[src/rtl/pipe_pkg.sv]
// Shared pipeline constants: memory opcodes, NOP encoding, opcode field
// position and the memory-stage state encoding.
package pipe_pkg;

  localparam logic [7:0]  OP_LOAD  = 8'h10;
  localparam logic [7:0]  OP_STORE = 8'h11;
  localparam logic [63:0] NOP_IR   = 64'h0;

  localparam int OPC_MSB = 63;
  localparam int OPC_LSB = 56;

  typedef enum logic {
    ST_IDLE = 1'b0,
    ST_WAIT = 1'b1
  } state_e;

endpackage

[src/rtl/mem_op_decoder.sv]
// Classifies the incoming instruction as load/store and flags memory
// accesses whose effective address is not 64-bit aligned.
module mem_op_decoder
  import pipe_pkg::*;
(
  input  logic [7:0] opcode_i,
  input  logic [2:0] alu_lsb_i,
  output logic       is_load_o,
  output logic       is_store_o,
  output logic       misaligned_o
);

  assign is_load_o    = (opcode_i == OP_LOAD);
  assign is_store_o   = (opcode_i == OP_STORE);
  assign misaligned_o = (is_load_o | is_store_o) & (alu_lsb_i != 3'b000);

endmodule

[src/rtl/mem_access_stage.sv]
// Memory-access pipeline stage: 64-bit load/store over a req/ack port with
// timeout, registering IR/IR_old/mem_out/mem_in for write-back.
module mem_access_stage
  import pipe_pkg::*;
#(
  parameter int DMEM_AW = 16,
  parameter int TIMEOUT = 15
) (
  input  logic               clk,
  input  logic               rst_n,
  input  logic [63:0]        IR_in,
  input  logic [63:0]        alu_in,
  input  logic [63:0]        store_in,
  input  logic               valid_in,
  output logic               stall_out,
  output logic [63:0]        IR,
  output logic [63:0]        IR_old,
  output logic [63:0]        mem_out,
  output logic [63:0]        mem_in,
  output logic               valid_out,
  output logic               fault,
  output logic               dmem_req,
  output logic               dmem_we,
  output logic [DMEM_AW-1:0] dmem_addr,
  output logic [63:0]        dmem_wdata,
  input  logic [63:0]        dmem_rdata,
  input  logic               dmem_ack
);

  localparam int            CW       = $clog2(TIMEOUT + 1);
  localparam logic [CW-1:0] CNT_LAST = CW'(TIMEOUT - 1);

  state_e        state_q;
  logic [CW-1:0] cnt_q;
  logic [63:0]   hold_ir_q;
  logic [63:0]   hold_alu_q;
  logic          hold_load_q;

  logic is_load_s;
  logic is_store_s;
  logic misaligned_s;

  mem_op_decoder u_dec (
    .opcode_i     (IR_in[OPC_MSB:OPC_LSB]),
    .alu_lsb_i    (alu_in[2:0]),
    .is_load_o    (is_load_s),
    .is_store_o   (is_store_s),
    .misaligned_o (misaligned_s)
  );

  assign stall_out = (state_q == ST_WAIT);

  // Stage FSM; mem_in/mem_out hold their last value on bubbles and faults.
  always_ff @(posedge clk or negedge rst_n) begin
    if (!rst_n) begin
      state_q     <= ST_IDLE;
      cnt_q       <= '0;
      hold_ir_q   <= 64'h0;
      hold_alu_q  <= 64'h0;
      hold_load_q <= 1'b0;
      IR          <= NOP_IR;
      IR_old      <= 64'h0;
      mem_out     <= 64'h0;
      mem_in      <= 64'h0;
      valid_out   <= 1'b0;
      fault       <= 1'b0;
      dmem_req    <= 1'b0;
      dmem_we     <= 1'b0;
      dmem_addr   <= '0;
      dmem_wdata  <= 64'h0;
    end else begin
      IR_old <= IR;
      fault  <= 1'b0;
      case (state_q)
        ST_IDLE: begin
          if (!valid_in) begin
            IR        <= NOP_IR;
            valid_out <= 1'b0;
          end else if (!(is_load_s || is_store_s)) begin
            IR        <= IR_in;
            mem_in    <= alu_in;
            mem_out   <= 64'h0;
            valid_out <= 1'b1;
          end else if (misaligned_s) begin
            IR        <= NOP_IR;
            valid_out <= 1'b0;
            fault     <= 1'b1;
          end else begin
            hold_ir_q   <= IR_in;
            hold_alu_q  <= alu_in;
            hold_load_q <= is_load_s;
            dmem_req    <= 1'b1;
            dmem_we     <= is_store_s;
            dmem_addr   <= alu_in[DMEM_AW-1:0];
            dmem_wdata  <= store_in;
            cnt_q       <= '0;
            IR          <= NOP_IR;
            valid_out   <= 1'b0;
            state_q     <= ST_WAIT;
          end
        end
        ST_WAIT: begin
          if (dmem_ack) begin
            dmem_req  <= 1'b0;
            IR        <= hold_ir_q;
            mem_in    <= hold_alu_q;
            mem_out   <= hold_load_q ? dmem_rdata : 64'h0;
            valid_out <= 1'b1;
            state_q   <= ST_IDLE;
          end else if (cnt_q == CNT_LAST) begin
            dmem_req  <= 1'b0;
            fault     <= 1'b1;
            IR        <= NOP_IR;
            valid_out <= 1'b0;
            state_q   <= ST_IDLE;
          end else begin
            cnt_q     <= cnt_q + CW'(1);
            IR        <= NOP_IR;
            valid_out <= 1'b0;
          end
        end
        default: begin
          dmem_req  <= 1'b0;
          IR        <= NOP_IR;
          valid_out <= 1'b0;
          state_q   <= ST_IDLE;
        end
      endcase
    end
  end

endmodule

[config.mk]
export PLATFORM = ihp-sg13g2
export DESIGN_NAME = mem_access_stage
export DESIGN_NICKNAME = d
export VERILOG_FILES = /design/src/rtl/pipe_pkg.sv /design/src/rtl/mem_op_decoder.sv /design/src/rtl/mem_access_stage.sv
export SDC_FILE = /design/constraint.sdc
export NUM_CORES = 1
export LEC_CHECK = 0
export ABC_CLOCK_PERIOD_IN_PS = 1300
export BUFFER_PORTS_ARGS = -buffer_cell sg13g2_buf_1
export CAP_MARGIN = 20
export CORE_MARGIN = 20
export CORE_UTILIZATION = 52
export CTS_BUF_LIST = sg13g2_buf_2
export CTS_CLUSTER_SIZE = 4
export DETAILED_ROUTE_END_ITERATION = 8
export PLACE_DENSITY = 0.83
export SLEW_MARGIN = 20
export SYNTH_ARGS = -nofsm -noshare
export SYNTH_HDL_FRONTEND = slang
export SYNTH_SLANG_ARGS = --single-unit
export TNS_END_PERCENT = 30
[constraint.sdc]
create_clock -name clk -period 1.3 [get_ports clk]
set_input_delay 0.13 -clock clk [delete_from_list [all_inputs] [get_ports clk]]
set_output_delay 0.13 -clock clk [all_outputs]
set_load 0.01 [all_outputs]
==> flow_metrics.py, run 1 <==
metrics = {
    "sta": {
        "drv_fanout": 1,
        "final_max_slew_viol_count": 0,
        "slew_headroom": 0.8901,
        "rsz0062_at_grt": "false",
        "setup_violations": 0,
        "hold_violations": 0,
        "finalCritPeriodShare": 0.9714,
        "max_freq_ghz": 0.7919,
        "post-route-min-period_ns": 1.263,
        "worst_pin_slew_ns": 0.2757,
        "clock_skew_ns": 0.04972,
        "holdWs_ns": 0.1028,
    },
    "yosys": {
        "ys_ff_latch": 458,
        "synth_fp_nets": 1627,
        "yosysSeqAreaShare": 0.6941,
        "syn_avg_cell_area_um2": 23.65,
        "syn-cell-area_mm2": 0.03232,
        "synthCells": 1367,
        "yosys.cell_types.count": 25,
        "synthTopCellsByArea": "dfrbpq_1 69%, mux2_1 10%, inv_1 3.4%",
        "yosys_warnings": 1,
        "post-synth-top-area-cell": "dfrbpq_1",
        "synth_top_area_share": 0.6941,
    },
    "place": {
        "dp_hpwl_um": 60250,
        "dp_cells": 2116,
        "portBuffers": 600,
        "gp_congestion": 0.6353,
    },
    "status": {
        "run_status": "finished with violations",
        "violations": "max-fanout violations",
    },
    "drt": {
        "vias": 16270,
        "drc_errors": 0,
        "wl_per_cell_um": 37.82,
        "first_iter_violations": 1342,
        "first_pass_iters": 4,
        "finalWirelength_um": 97730,
        "via_per_inst": 6.296,
        "drtAntennaViolNets": 0,
    },
    "setup_path": {
        "cpLargestDelayFamily": "buffers and inverters",
        "path_cells": "dlygate4sd3_1 -> buf_1 -> or3_1 -> or4_1 -> and2_1 -> buf_4 -> buf_1 -> a221oi_1",
        "required_ns": 1.72,
        "reg2reg_slack_ns": 0.11,
        "path_class": "in -> reg",
        "max_stage_delay_ns": 0.37,
        "path_max_fanout": 7,
        "crit_path_frequent_cell": "buf_1",
        "cp-startpoint": "IR_in[61]",
        "slowest_stage": "dlygate4sd3_1",
        "worst-path-buf-inv": 4,
        "reg2reg_from": "stall_out$_DFF_PN0_",
        "worstPathArrival_ns": 1.68,
        "crit_path_end_kind": "register",
        "startpoint_type": "primary input",
    },
    "global_routing": {
        "grt_max_degree": 17,
        "grt_overflow": 0,
        "grt_pass1_vias": 16260,
        "grt_first_pass_wirelength_um": 136900,
        "antenna_found_initial": 0,
        "grt_usage": 0.1442,
    },
    "cts": {
        "cts_buffers": 165,
        "clk_latency_ns": 0.60,
        "ctsLongestPathBuffers": 4,
        "root_buffer": "buf_2",
        "h-tree-depth": 5,
        "cts_tree": "built",
        "cts.sinks": 458,
        "postCtsSetupBuffers": 0,
        "cts.clk_slew.worst_paths_ns": 0.07,
    },
    "layout": {
        "final_nets": 2828,
        "final_common_cell": "buf_1",
        "drive_gt1_frac": 0.1099,
        "finalNonFillerCells": 2584,
        "final_cell_mix": "734 x buf_1, 458 x dfrbpq_1, 285 x dlygate4sd3_1, 222 x buf_2, 209 x inv_1",
        "area_growth_pct": 37.20,
        "diodes": 0,
    },
    "hold_path": {
        "min_path_type": "in -> reg",
        "hp-start": "dmem_rdata[26]",
    },
    "power": {
        "power.density_mw_per_mm2": 632.2,
        "p_leak_nw": 1472,
        "power_mw": 28.04,
        "ir_drop_uv": 8441,
    },
    "floorplan": {
        "taps": 0,
        "die_w_um": 289.3,
        "die_h_um": 289.3,
        "rows": 65,
        "start_util": 0.5281,
        "fp.coreArea_mm2": 0.06121,
        "dieArea_mm2": 0.08371,
        "ios": 601,
    },
    "run": {
        "max_cap_viol_count": 0,
    },
}
stage by stage:
| stage | setup TNS [ns] | instance area [um2] | setup WS [ns] | utilization |
|---|---|---|---|---|
| 2_1_floorplan | 0 | 32320 | 0.2455 | - |
| 3_3_place_gp | -2.867 | 38000 | -0.04908 | 0.6208 |
| 3_5_place_dp | -11.26 | 38050 | -0.1085 | 0.6216 |
| 4_1_cts | 0 | 43900 | 0.07584 | 0.7172 |
| 5_1_grt | 0 | 44350 | 0.01021 | 0.7245 |
| 6_report | 0 | 44350 | 0.03718 | 0.7245 |
cells by family after synthesis:
logic type | after synthesis | share of synthesized area
compound gates | 205 | 0.07526
buf+inv | 293 | 0.07056
flops | 458 | 0.6941
mux | 184 | 0.1033
simple gates | 227 | 0.05675
worst register-to-register path, delay by kind of cell, from the launching register on:
family / cells / stage delay, ns
buf+inv: 3 / 0.52
simple gates: 2 / 0.25
flops: 1 / 0.24
compound gates: 1 / 0.07
what timing repair did:
item,4_1_cts,5_1_grt
endpoints found under the setup margin,0,15
hold buffers,258,27
gates resized for setup,0,4
endpoints found under the hold margin,383,33
where the power goes:
part,internal (mW),switching (mW)
logic,0.997,0.946
clock network,2.69,3.85
registers,19.4,0.184
total,23.1,4.98
synth_stat cells:
| cell type | n |
|---|---|
| nor3_1 | 1 |
| dfrbpq_1 | 458 |
| and3_1 | 1 |
| buf_2 | 20 |
| mux2_1 | 184 |
| buf_16 | 5 |
| or2_1 | 1 |
| nand2b_1 | 7 |
| a21o_1 | 58 |
| nor2b_1 | 2 |
| nor4_2 | 1 |
| buf_8 | 11 |
| buf_1 | 38 |
| a22oi_1 | 8 |
| buf_4 | 16 |
| a221oi_1 | 64 |
| nand2_1 | 71 |
| nor2_1 | 67 |
| inv_1 | 203 |
| and2_1 | 72 |
| or3_1 | 1 |
| o21ai_1 | 72 |
| a21oi_1 | 3 |
| or4_1 | 1 |
| nand3_1 | 2 |
worst paths after layout:
kind | to | cells past startpoint
hold reg to reg | IR_old[4]$_DFF_PN0_ | 0
setup reg to reg | IR[14]$_DFF_PN0_ | 6
setup / recovery | mem_in[46]$_DFFE_PN0P_ | 8
hold / removal | mem_out[26]$_DFFE_PN0P_ | 4
min in group asynchronous | hold_ir_q[56]$_DFFE_PN0P_ | 3
max in group asynchronous | dmem_wdata[34]$_DFFE_PN0P_ | 6
routing by layer:
metal,track usage,routed length [um],up-vias
Metal3,0.1954,37320,936
Metal5,0,22,-
Metal4,0.02045,7989,6
Metal1,-,-,7265
Metal2,0.3839,52400,8062
cell type report:
type | instances | area [um2]
inverters | 203 | 1105
fillers | 2218 | 16860
clock buffers | 177 | 1606
repair buffers | 1124 | 11560
flip-flops and latches | 458 | 22440
clock inverters | 6 | 32.66
multi-input cells | 616 | 7610
sequential cells by signal, indices dropped and copies added (netlist names), 4 cells and up:
register / count
cnt_q: 4
IR_old: 64
hold_ir_q: 64
mem_out: 64
IR: 64
dmem_wdata: 64
mem_in: 64
dmem_addr: 15
hold_alu_q: 49
Power figures use the tool's default switching activity.
==> run 2: changes to the inputs <==
--- a/config.mk
+++ b/config.mk
@@ -6,14 +6,14 @@
 export NUM_CORES = 1
 export LEC_CHECK = 0
 export ABC_CLOCK_PERIOD_IN_PS = 1300
-export BUFFER_PORTS_ARGS = -buffer_cell sg13g2_buf_1
 export CAP_MARGIN = 20
 export CORE_MARGIN = 20
-export CORE_UTILIZATION = 52
+export CORE_UTILIZATION = 56
 export CTS_BUF_LIST = sg13g2_buf_2
 export CTS_CLUSTER_SIZE = 4
 export DETAILED_ROUTE_END_ITERATION = 8
-export PLACE_DENSITY = 0.83
+export DONT_BUFFER_PORTS = 1
+export PLACE_DENSITY = 0.82
 export SLEW_MARGIN = 20
 export SYNTH_ARGS = -nofsm -noshare
 export SYNTH_HDL_FRONTEND = slang
==> flow_metrics.py, run 2 (synthesis gave the netlist of run 1 again) <==
metrics = {
    "floorplan": {
        "die_w_um": 280.3,
        "die_h_um": 280.3,
        "dieArea_mm2": 0.07854,
        "fp.coreArea_mm2": 0.05625,
        "start_util": 0.5747,
        "rows": 62,
        "taps": 0,
        "ios": 601,
    },
    "setup_path": {
        "r2r-end": "mem_in[30]$_DFFE_PN0P_",
        "worst_r2r_path_depth": 5,
        "max_stage_delay_ns": 0.26,
        "cp-startpoint": "stall_out$_DFF_PN0_",
        "worstPathArrival_ns": 1.54,
        "path_max_fanout": 8,
        "reg2reg_from": "stall_out$_DFF_PN0_",
        "required_ns": 1.64,
        "crit_path_end_kind": "register",
        "slowest_stage": "a221oi_1",
        "startpoint_type": "register",
        "path_cells": "nor2b_2 -> a21oi_1 -> buf_8 -> buf_1 -> a221oi_1",
        "reg2reg_slack_ns": 0.10,
        "path_class": "reg -> reg",
    },
    "status": {
        "violations": "negative hold slack, max-fanout violations",
        "run_status": "finished with violations",
    },
    "place": {
        "portBuffers": 0,
        "dp_hpwl_um": 51250,
        "post-place-ws_ns": -0.1177,
        "dp_cells": 1417,
        "gp_congestion": 0.6458,
    },
    "drt": {
        "vias": 13080,
        "via_per_inst": 6.878,
        "wl_per_cell_um": 44.82,
        "drc_errors": 0,
        "wl_metal3_um": 34880,
        "first_pass_iters": 5,
        "metal4WireLength_um": 4476,
        "first_iter_violations": 1107,
        "finalWirelength_um": 85210,
        "wl_metal2_um": 45820,
        "drtAntennaViolNets": 0,
    },
    "sta": {
        "hold_violations": 3,
        "drv_fanout": 4,
        "post-route-min-period_ns": 1.196,
        "max_freq_ghz": 0.8359,
        "slew_headroom": 0.6859,
        "final_max_slew_viol_count": 0,
        "worst_pin_slew_ns": 0.7875,
        "finalCritPeriodShare": 0.9202,
        "clock_skew_ns": 0.05261,
        "holdWs_ns": -0.005557,
        "fin_ws_ns": 0.1037,
        "setup_violations": 0,
    },
    "layout": {
        "post-route-util": 0.7022,
        "multi_input_area_mm2": 0.007615,
        "final_cell_mix": "458 x dfrbpq_1, 294 x dlygate4sd3_1, 207 x inv_1, 199 x buf_2, 184 x mux2_1",
        "drive_gt1_frac": 0.1410,
        "diodes": 0,
        "finalNonFillerCells": 1901,
        "final_nets": 2146,
        "fillCellCount": 2022,
        "area_growth_pct": 22.18,
        "seqCellArea_mm2": 0.02244,
        "final_common_cell": "dfrbpq_1",
    },
    "power": {
        "switching_share": 0.1742,
        "power_frac_comb": 0.047,
        "clkPwrFrac": 0.238,
        "power.internal_mw": 22.78,
        "switching_power_mw": 4.806,
        "power.density_mw_per_mm2": 698.6,
        "seq_power_share": 0.715,
        "ir_drop_uv": 8176,
        "power_mw": 27.59,
        "p_leak_nw": 1430,
    },
    "global_routing": {
        "grt_max_degree": 429,
        "grt_pass1_vias": 13030,
        "grt_overflow": 0,
        "antenna_found_initial": 0,
        "grt_first_pass_wirelength_um": 116400,
        "grt_usage": 0.1320,
    },
    "cts": {
        "ctsLongestPathBuffers": 4,
        "root_buffer": "buf_2",
        "h-tree-depth": 5,
        "cts_tree": "built",
        "clk_latency_ns": 0.56,
        "cts_buffers": 165,
        "cts.clk_slew.worst_paths_ns": 0.07,
        "cts.sinks": 458,
    },
    "run": {
        "max_cap_viol_count": 0,
    },
    "hold_path": {
        "min_path_type": "in -> async",
    },
}
-- run 2: worst max path at each step --
stage,to,cells after the start,slack [ns]
CTS,mem_in[38]$_DFFE_PN0P_,8,0.01
floorplan,mem_in[41]$_DFFE_PN0P_,7,0.25
detailed placement,mem_in[51]$_DFFE_PN0P_,8,-0.12
finish,mem_in[30]$_DFFE_PN0P_,5,0.10
global route,dmem_wdata[53]$_DFFE_PN0P_,6,-0.006
global placement,hold_ir_q[58]$_DFFE_PN0P_,8,-0.08
-- run 2: timing repair --
item                                    in CTS  in global routing
setup buffers                                1                  0
hold buffers                               262                 32
endpoints found under the setup margin       8                173
pin swaps                                    1                  1
cloned                                       0                  1
gates resized for setup                      1                  7
hold endpoints to repair                   414                 55
-- run 2: critical path, delay by kind of cell (launching register included) --
family / cells / cell delay (ns)
AOI/OAI and AO/OA: 2 / 0.42
buffers and inverters: 2 / 0.28
DFF: 1 / 0.20
and+or+nand+nor: 1 / 0.10
-- run 2: cell type report --
cell class	count	area share
Sequential cell	458	0.5681
Multi-Input combinational cell	616	0.1928
Timing Repair Buffer	442	0.1697
Clock buffer	177	0.04066
Inverter	203	0.02798
Clock inverter	5	0.0007351
-- run 2: per-layer routing --
layer,track usage,part of all wire,vias up
Metal5,0,0.00034,-
Metal4,0.007185,0.053,6
Metal3,0.1907,0.41,595
Metal2,0.3471,0.54,6583
Metal1,-,-,5891
-- run 2: stage by stage --
stage	TNS [ns]	cell area [um2]
6_report	0	39490
5_1_grt	-0.006250	39490
4_1_cts	0	38840
3_5_place_dp	-6.251	32920
3_3_place_gp	-2.697	32910
2_1_floorplan	0	32320
-- run 2: power groups by stage --
stage	registers [mW]	clock network [mW]	logic, mW
after floorplan	19.9	0	0.300
after global placement	20.0	0	0.415
after detailed placement	20.0	0	0.441
after CTS	19.8	6.14	0.996
after global routing	19.8	7.09	1.36
final	19.7	6.57	1.28
==> run 3: changes to the inputs <==
--- a/config.mk
+++ b/config.mk
@@ -6,14 +6,15 @@
 export NUM_CORES = 1
 export LEC_CHECK = 0
 export ABC_CLOCK_PERIOD_IN_PS = 1300
+export BUFFER_PORTS_ARGS = -buffer_cell sg13g2_buf_1
 export CAP_MARGIN = 20
 export CORE_MARGIN = 20
-export CORE_UTILIZATION = 56
+export CORE_UTILIZATION = 52
 export CTS_BUF_LIST = sg13g2_buf_2
 export CTS_CLUSTER_SIZE = 4
 export DETAILED_ROUTE_END_ITERATION = 8
-export DONT_BUFFER_PORTS = 1
-export PLACE_DENSITY = 0.82
+export PLACE_DENSITY = 0.89
+export REMOVE_ABC_BUFFERS = 1
 export SLEW_MARGIN = 20
 export SYNTH_ARGS = -nofsm -noshare
 export SYNTH_HDL_FRONTEND = slang
==> constraint.sdc (replaced) <==
create_clock -name clk -period 1.3 [get_ports clk]
set_input_delay 0.065 -clock clk [delete_from_list [all_inputs] [get_ports clk]]
set_output_delay 0.065 -clock clk [all_outputs]
set_load 0.01 [all_outputs]
==> flow_metrics.py, run 3 (synthesis gave the netlist of run 1 again) <==
metrics = {
    "power": {
        "ir_drop_uv": 21640,
        "power_mw": 28.52,
        "power.density_mw_per_mm2": 640.0,
        "p_leak_nw": 1480,
    },
    "global_routing": {
        "antenna_found_initial": 1,
        "grt_max_degree": 17,
        "grt_usage": 0.1595,
        "grt_pass1_vias": 16650,
        "grt_first_pass_wirelength_um": 149800,
        "grt_overflow": 0,
    },
    "floorplan": {
        "die_h_um": 289.3,
        "fp.coreArea_mm2": 0.06121,
        "ios": 601,
        "start_util": 0.5281,
        "die_w_um": 289.3,
        "dieArea_mm2": 0.08371,
        "taps": 0,
        "rows": 65,
    },
    "sta": {
        "hold_violations": 0,
        "drv_fanout": 1,
        "final_max_slew_viol_count": 0,
        "setup_violations": 0,
        "holdWs_ns": 0.06538,
        "slew_headroom": 0.8864,
        "finalCritPeriodShare": 0.9912,
        "post-route-min-period_ns": 1.289,
        "max_freq_ghz": 0.7761,
        "fin_tns_setup_ns": 0,
        "clock_skew_ns": 0.04875,
        "worst_pin_slew_ns": 0.2848,
    },
    "drt": {
        "via_per_inst": 6.747,
        "top_layer": "Metal5",
        "first_iter_violations": 2284,
        "drc_errors": 0,
        "metal4WireLength_um": 13430,
        "drtAntennaViolNets": 0,
        "first_pass_iters": 5,
        "wl_metal2_um": 53760,
        "wl_metal3_um": 44100,
        "vias": 17520,
        "wl_per_cell_um": 43.05,
        "finalWirelength_um": 111800,
    },
    "cts": {
        "cts.clk_slew.worst_paths_ns": 0.07,
        "h-tree-depth": 5,
        "cts_tree": "built",
        "clk_latency_ns": 0.58,
        "cts_buffers": 165,
        "ctsLongestPathBuffers": 4,
        "root_buffer": "buf_2",
        "cts.sinks": 458,
    },
    "hold_path": {
        "min_path_type": "in -> reg",
        "min_path_cells": 3,
    },
    "layout": {
        "post-route-util": 0.7281,
        "fin_area_mm2": 0.04457,
        "final_common_cell": "buf_1",
        "final_cell_mix": "735 x buf_1, 457 x dfrbpq_1, 304 x dlygate4sd3_1, 216 x buf_2, 207 x inv_1",
        "final_nets": 2842,
        "area_growth_pct": 37.87,
        "drive_gt1_frac": 0.1097,
        "fillCellCount": 2111,
        "diodes": 0,
    },
    "place": {
        "placed_cell_area_mm2": 0.03790,
        "portBuffers": 600,
        "dp_hpwl_um": 63560,
        "gp_congestion": 0.6731,
    },
    "setup_path": {
        "path_class": "reg -> reg",
        "crit_path_end_kind": "register",
        "worst_r2r_path_depth": 6,
        "worstPathArrival_ns": 1.72,
        "required_ns": 1.73,
        "startpoint_type": "register",
        "path_max_fanout": 6,
    },
    "run": {
        "max_cap_viol_count": 0,
    },
    "status": {
        "violations": "max-fanout violations",
        "run_status": "finished with violations",
    },
}
run 3: area by class of cell:
| class | count | area (um2) | share of cell area |
|---|---|---|---|
| Clock inverter | 5 | 29.03 | 0.0006514 |
| Clock buffer | 177 | 1606 | 0.03603 |
| Sequential cell | 458 | 22440 | 0.5035 |
| Inverter | 203 | 1105 | 0.02479 |
| Timing Repair Buffer | 1138 | 11760 | 0.2639 |
| Multi-Input combinational cell | 616 | 7626 | 0.1711 |
run 3: layer usage:
metal	vias up	global-route usage
Metal5	-	0.0005690
Metal2	8607	0.4084
Metal3	1552	0.2240
Metal4	70	0.02825
Metal1	7293	-
run 3: per-stage QoR:
step,setup slack [ns],instances
after floorplan,-5.877,1277
after global placement,-0.004277,2107
after detailed placement,-0.06971,2107
after CTS,0.01080,2553
after global routing,-0.03418,2597
final,0.01142,2597
run 3: what timing repair did:
item / in CTS / in global routing
hold endpoints to repair: 412 / 40
gates resized for setup: 3 / 11
setup buffers: 0 / 4
pin swaps: 0 / 3
endpoints found under the setup margin: 70 / 103
hold buffers: 264 / 40
run 3: power by group:
| part | switching [mW] | internal (mW) | total (mW) |
|---|---|---|---|
| logic | 1.02 | 1.02 | 2.03 |
| clock network | 4.26 | 2.70 | 6.95 |
| registers | 0.199 | 19.3 | 19.5 |
| total | 5.47 | 23.0 | 28.5 |
run 3: worst max-delay path, stage by stage (launching register included):
cell and delay (ns):
dfrbpq_2 0.23, and2_2 0.17, and2_2 0.20, buf_1 0.12, buf_1 0.18, nand2_1 0.15, o21ai_1 0.09
run 3: path summary, 6_finish.rpt:
| path | start | end | slack, ns |
|---|---|---|---|
| max | stall_out$_DFF_PN0_ | mem_out[48]$_DFFE_PN0P_ | 0.01 |
| min | store_in[9] | dmem_wdata[9]$_DFFE_PN0P_ | 0.07 |
| max reg2reg | stall_out$_DFF_PN0_ | mem_out[48]$_DFFE_PN0P_ | 0.01 |
| min reg2reg | IR[53]$_DFF_PN0_ | IR_old[53]$_DFF_PN0_ | 0.19 |
| max in group asynchronous | rst_n | mem_in[26]$_DFFE_PN0P_ | 0.41 |
| min in group asynchronous | rst_n | mem_out[7]$_DFFE_PN0P_ | 0.33 |
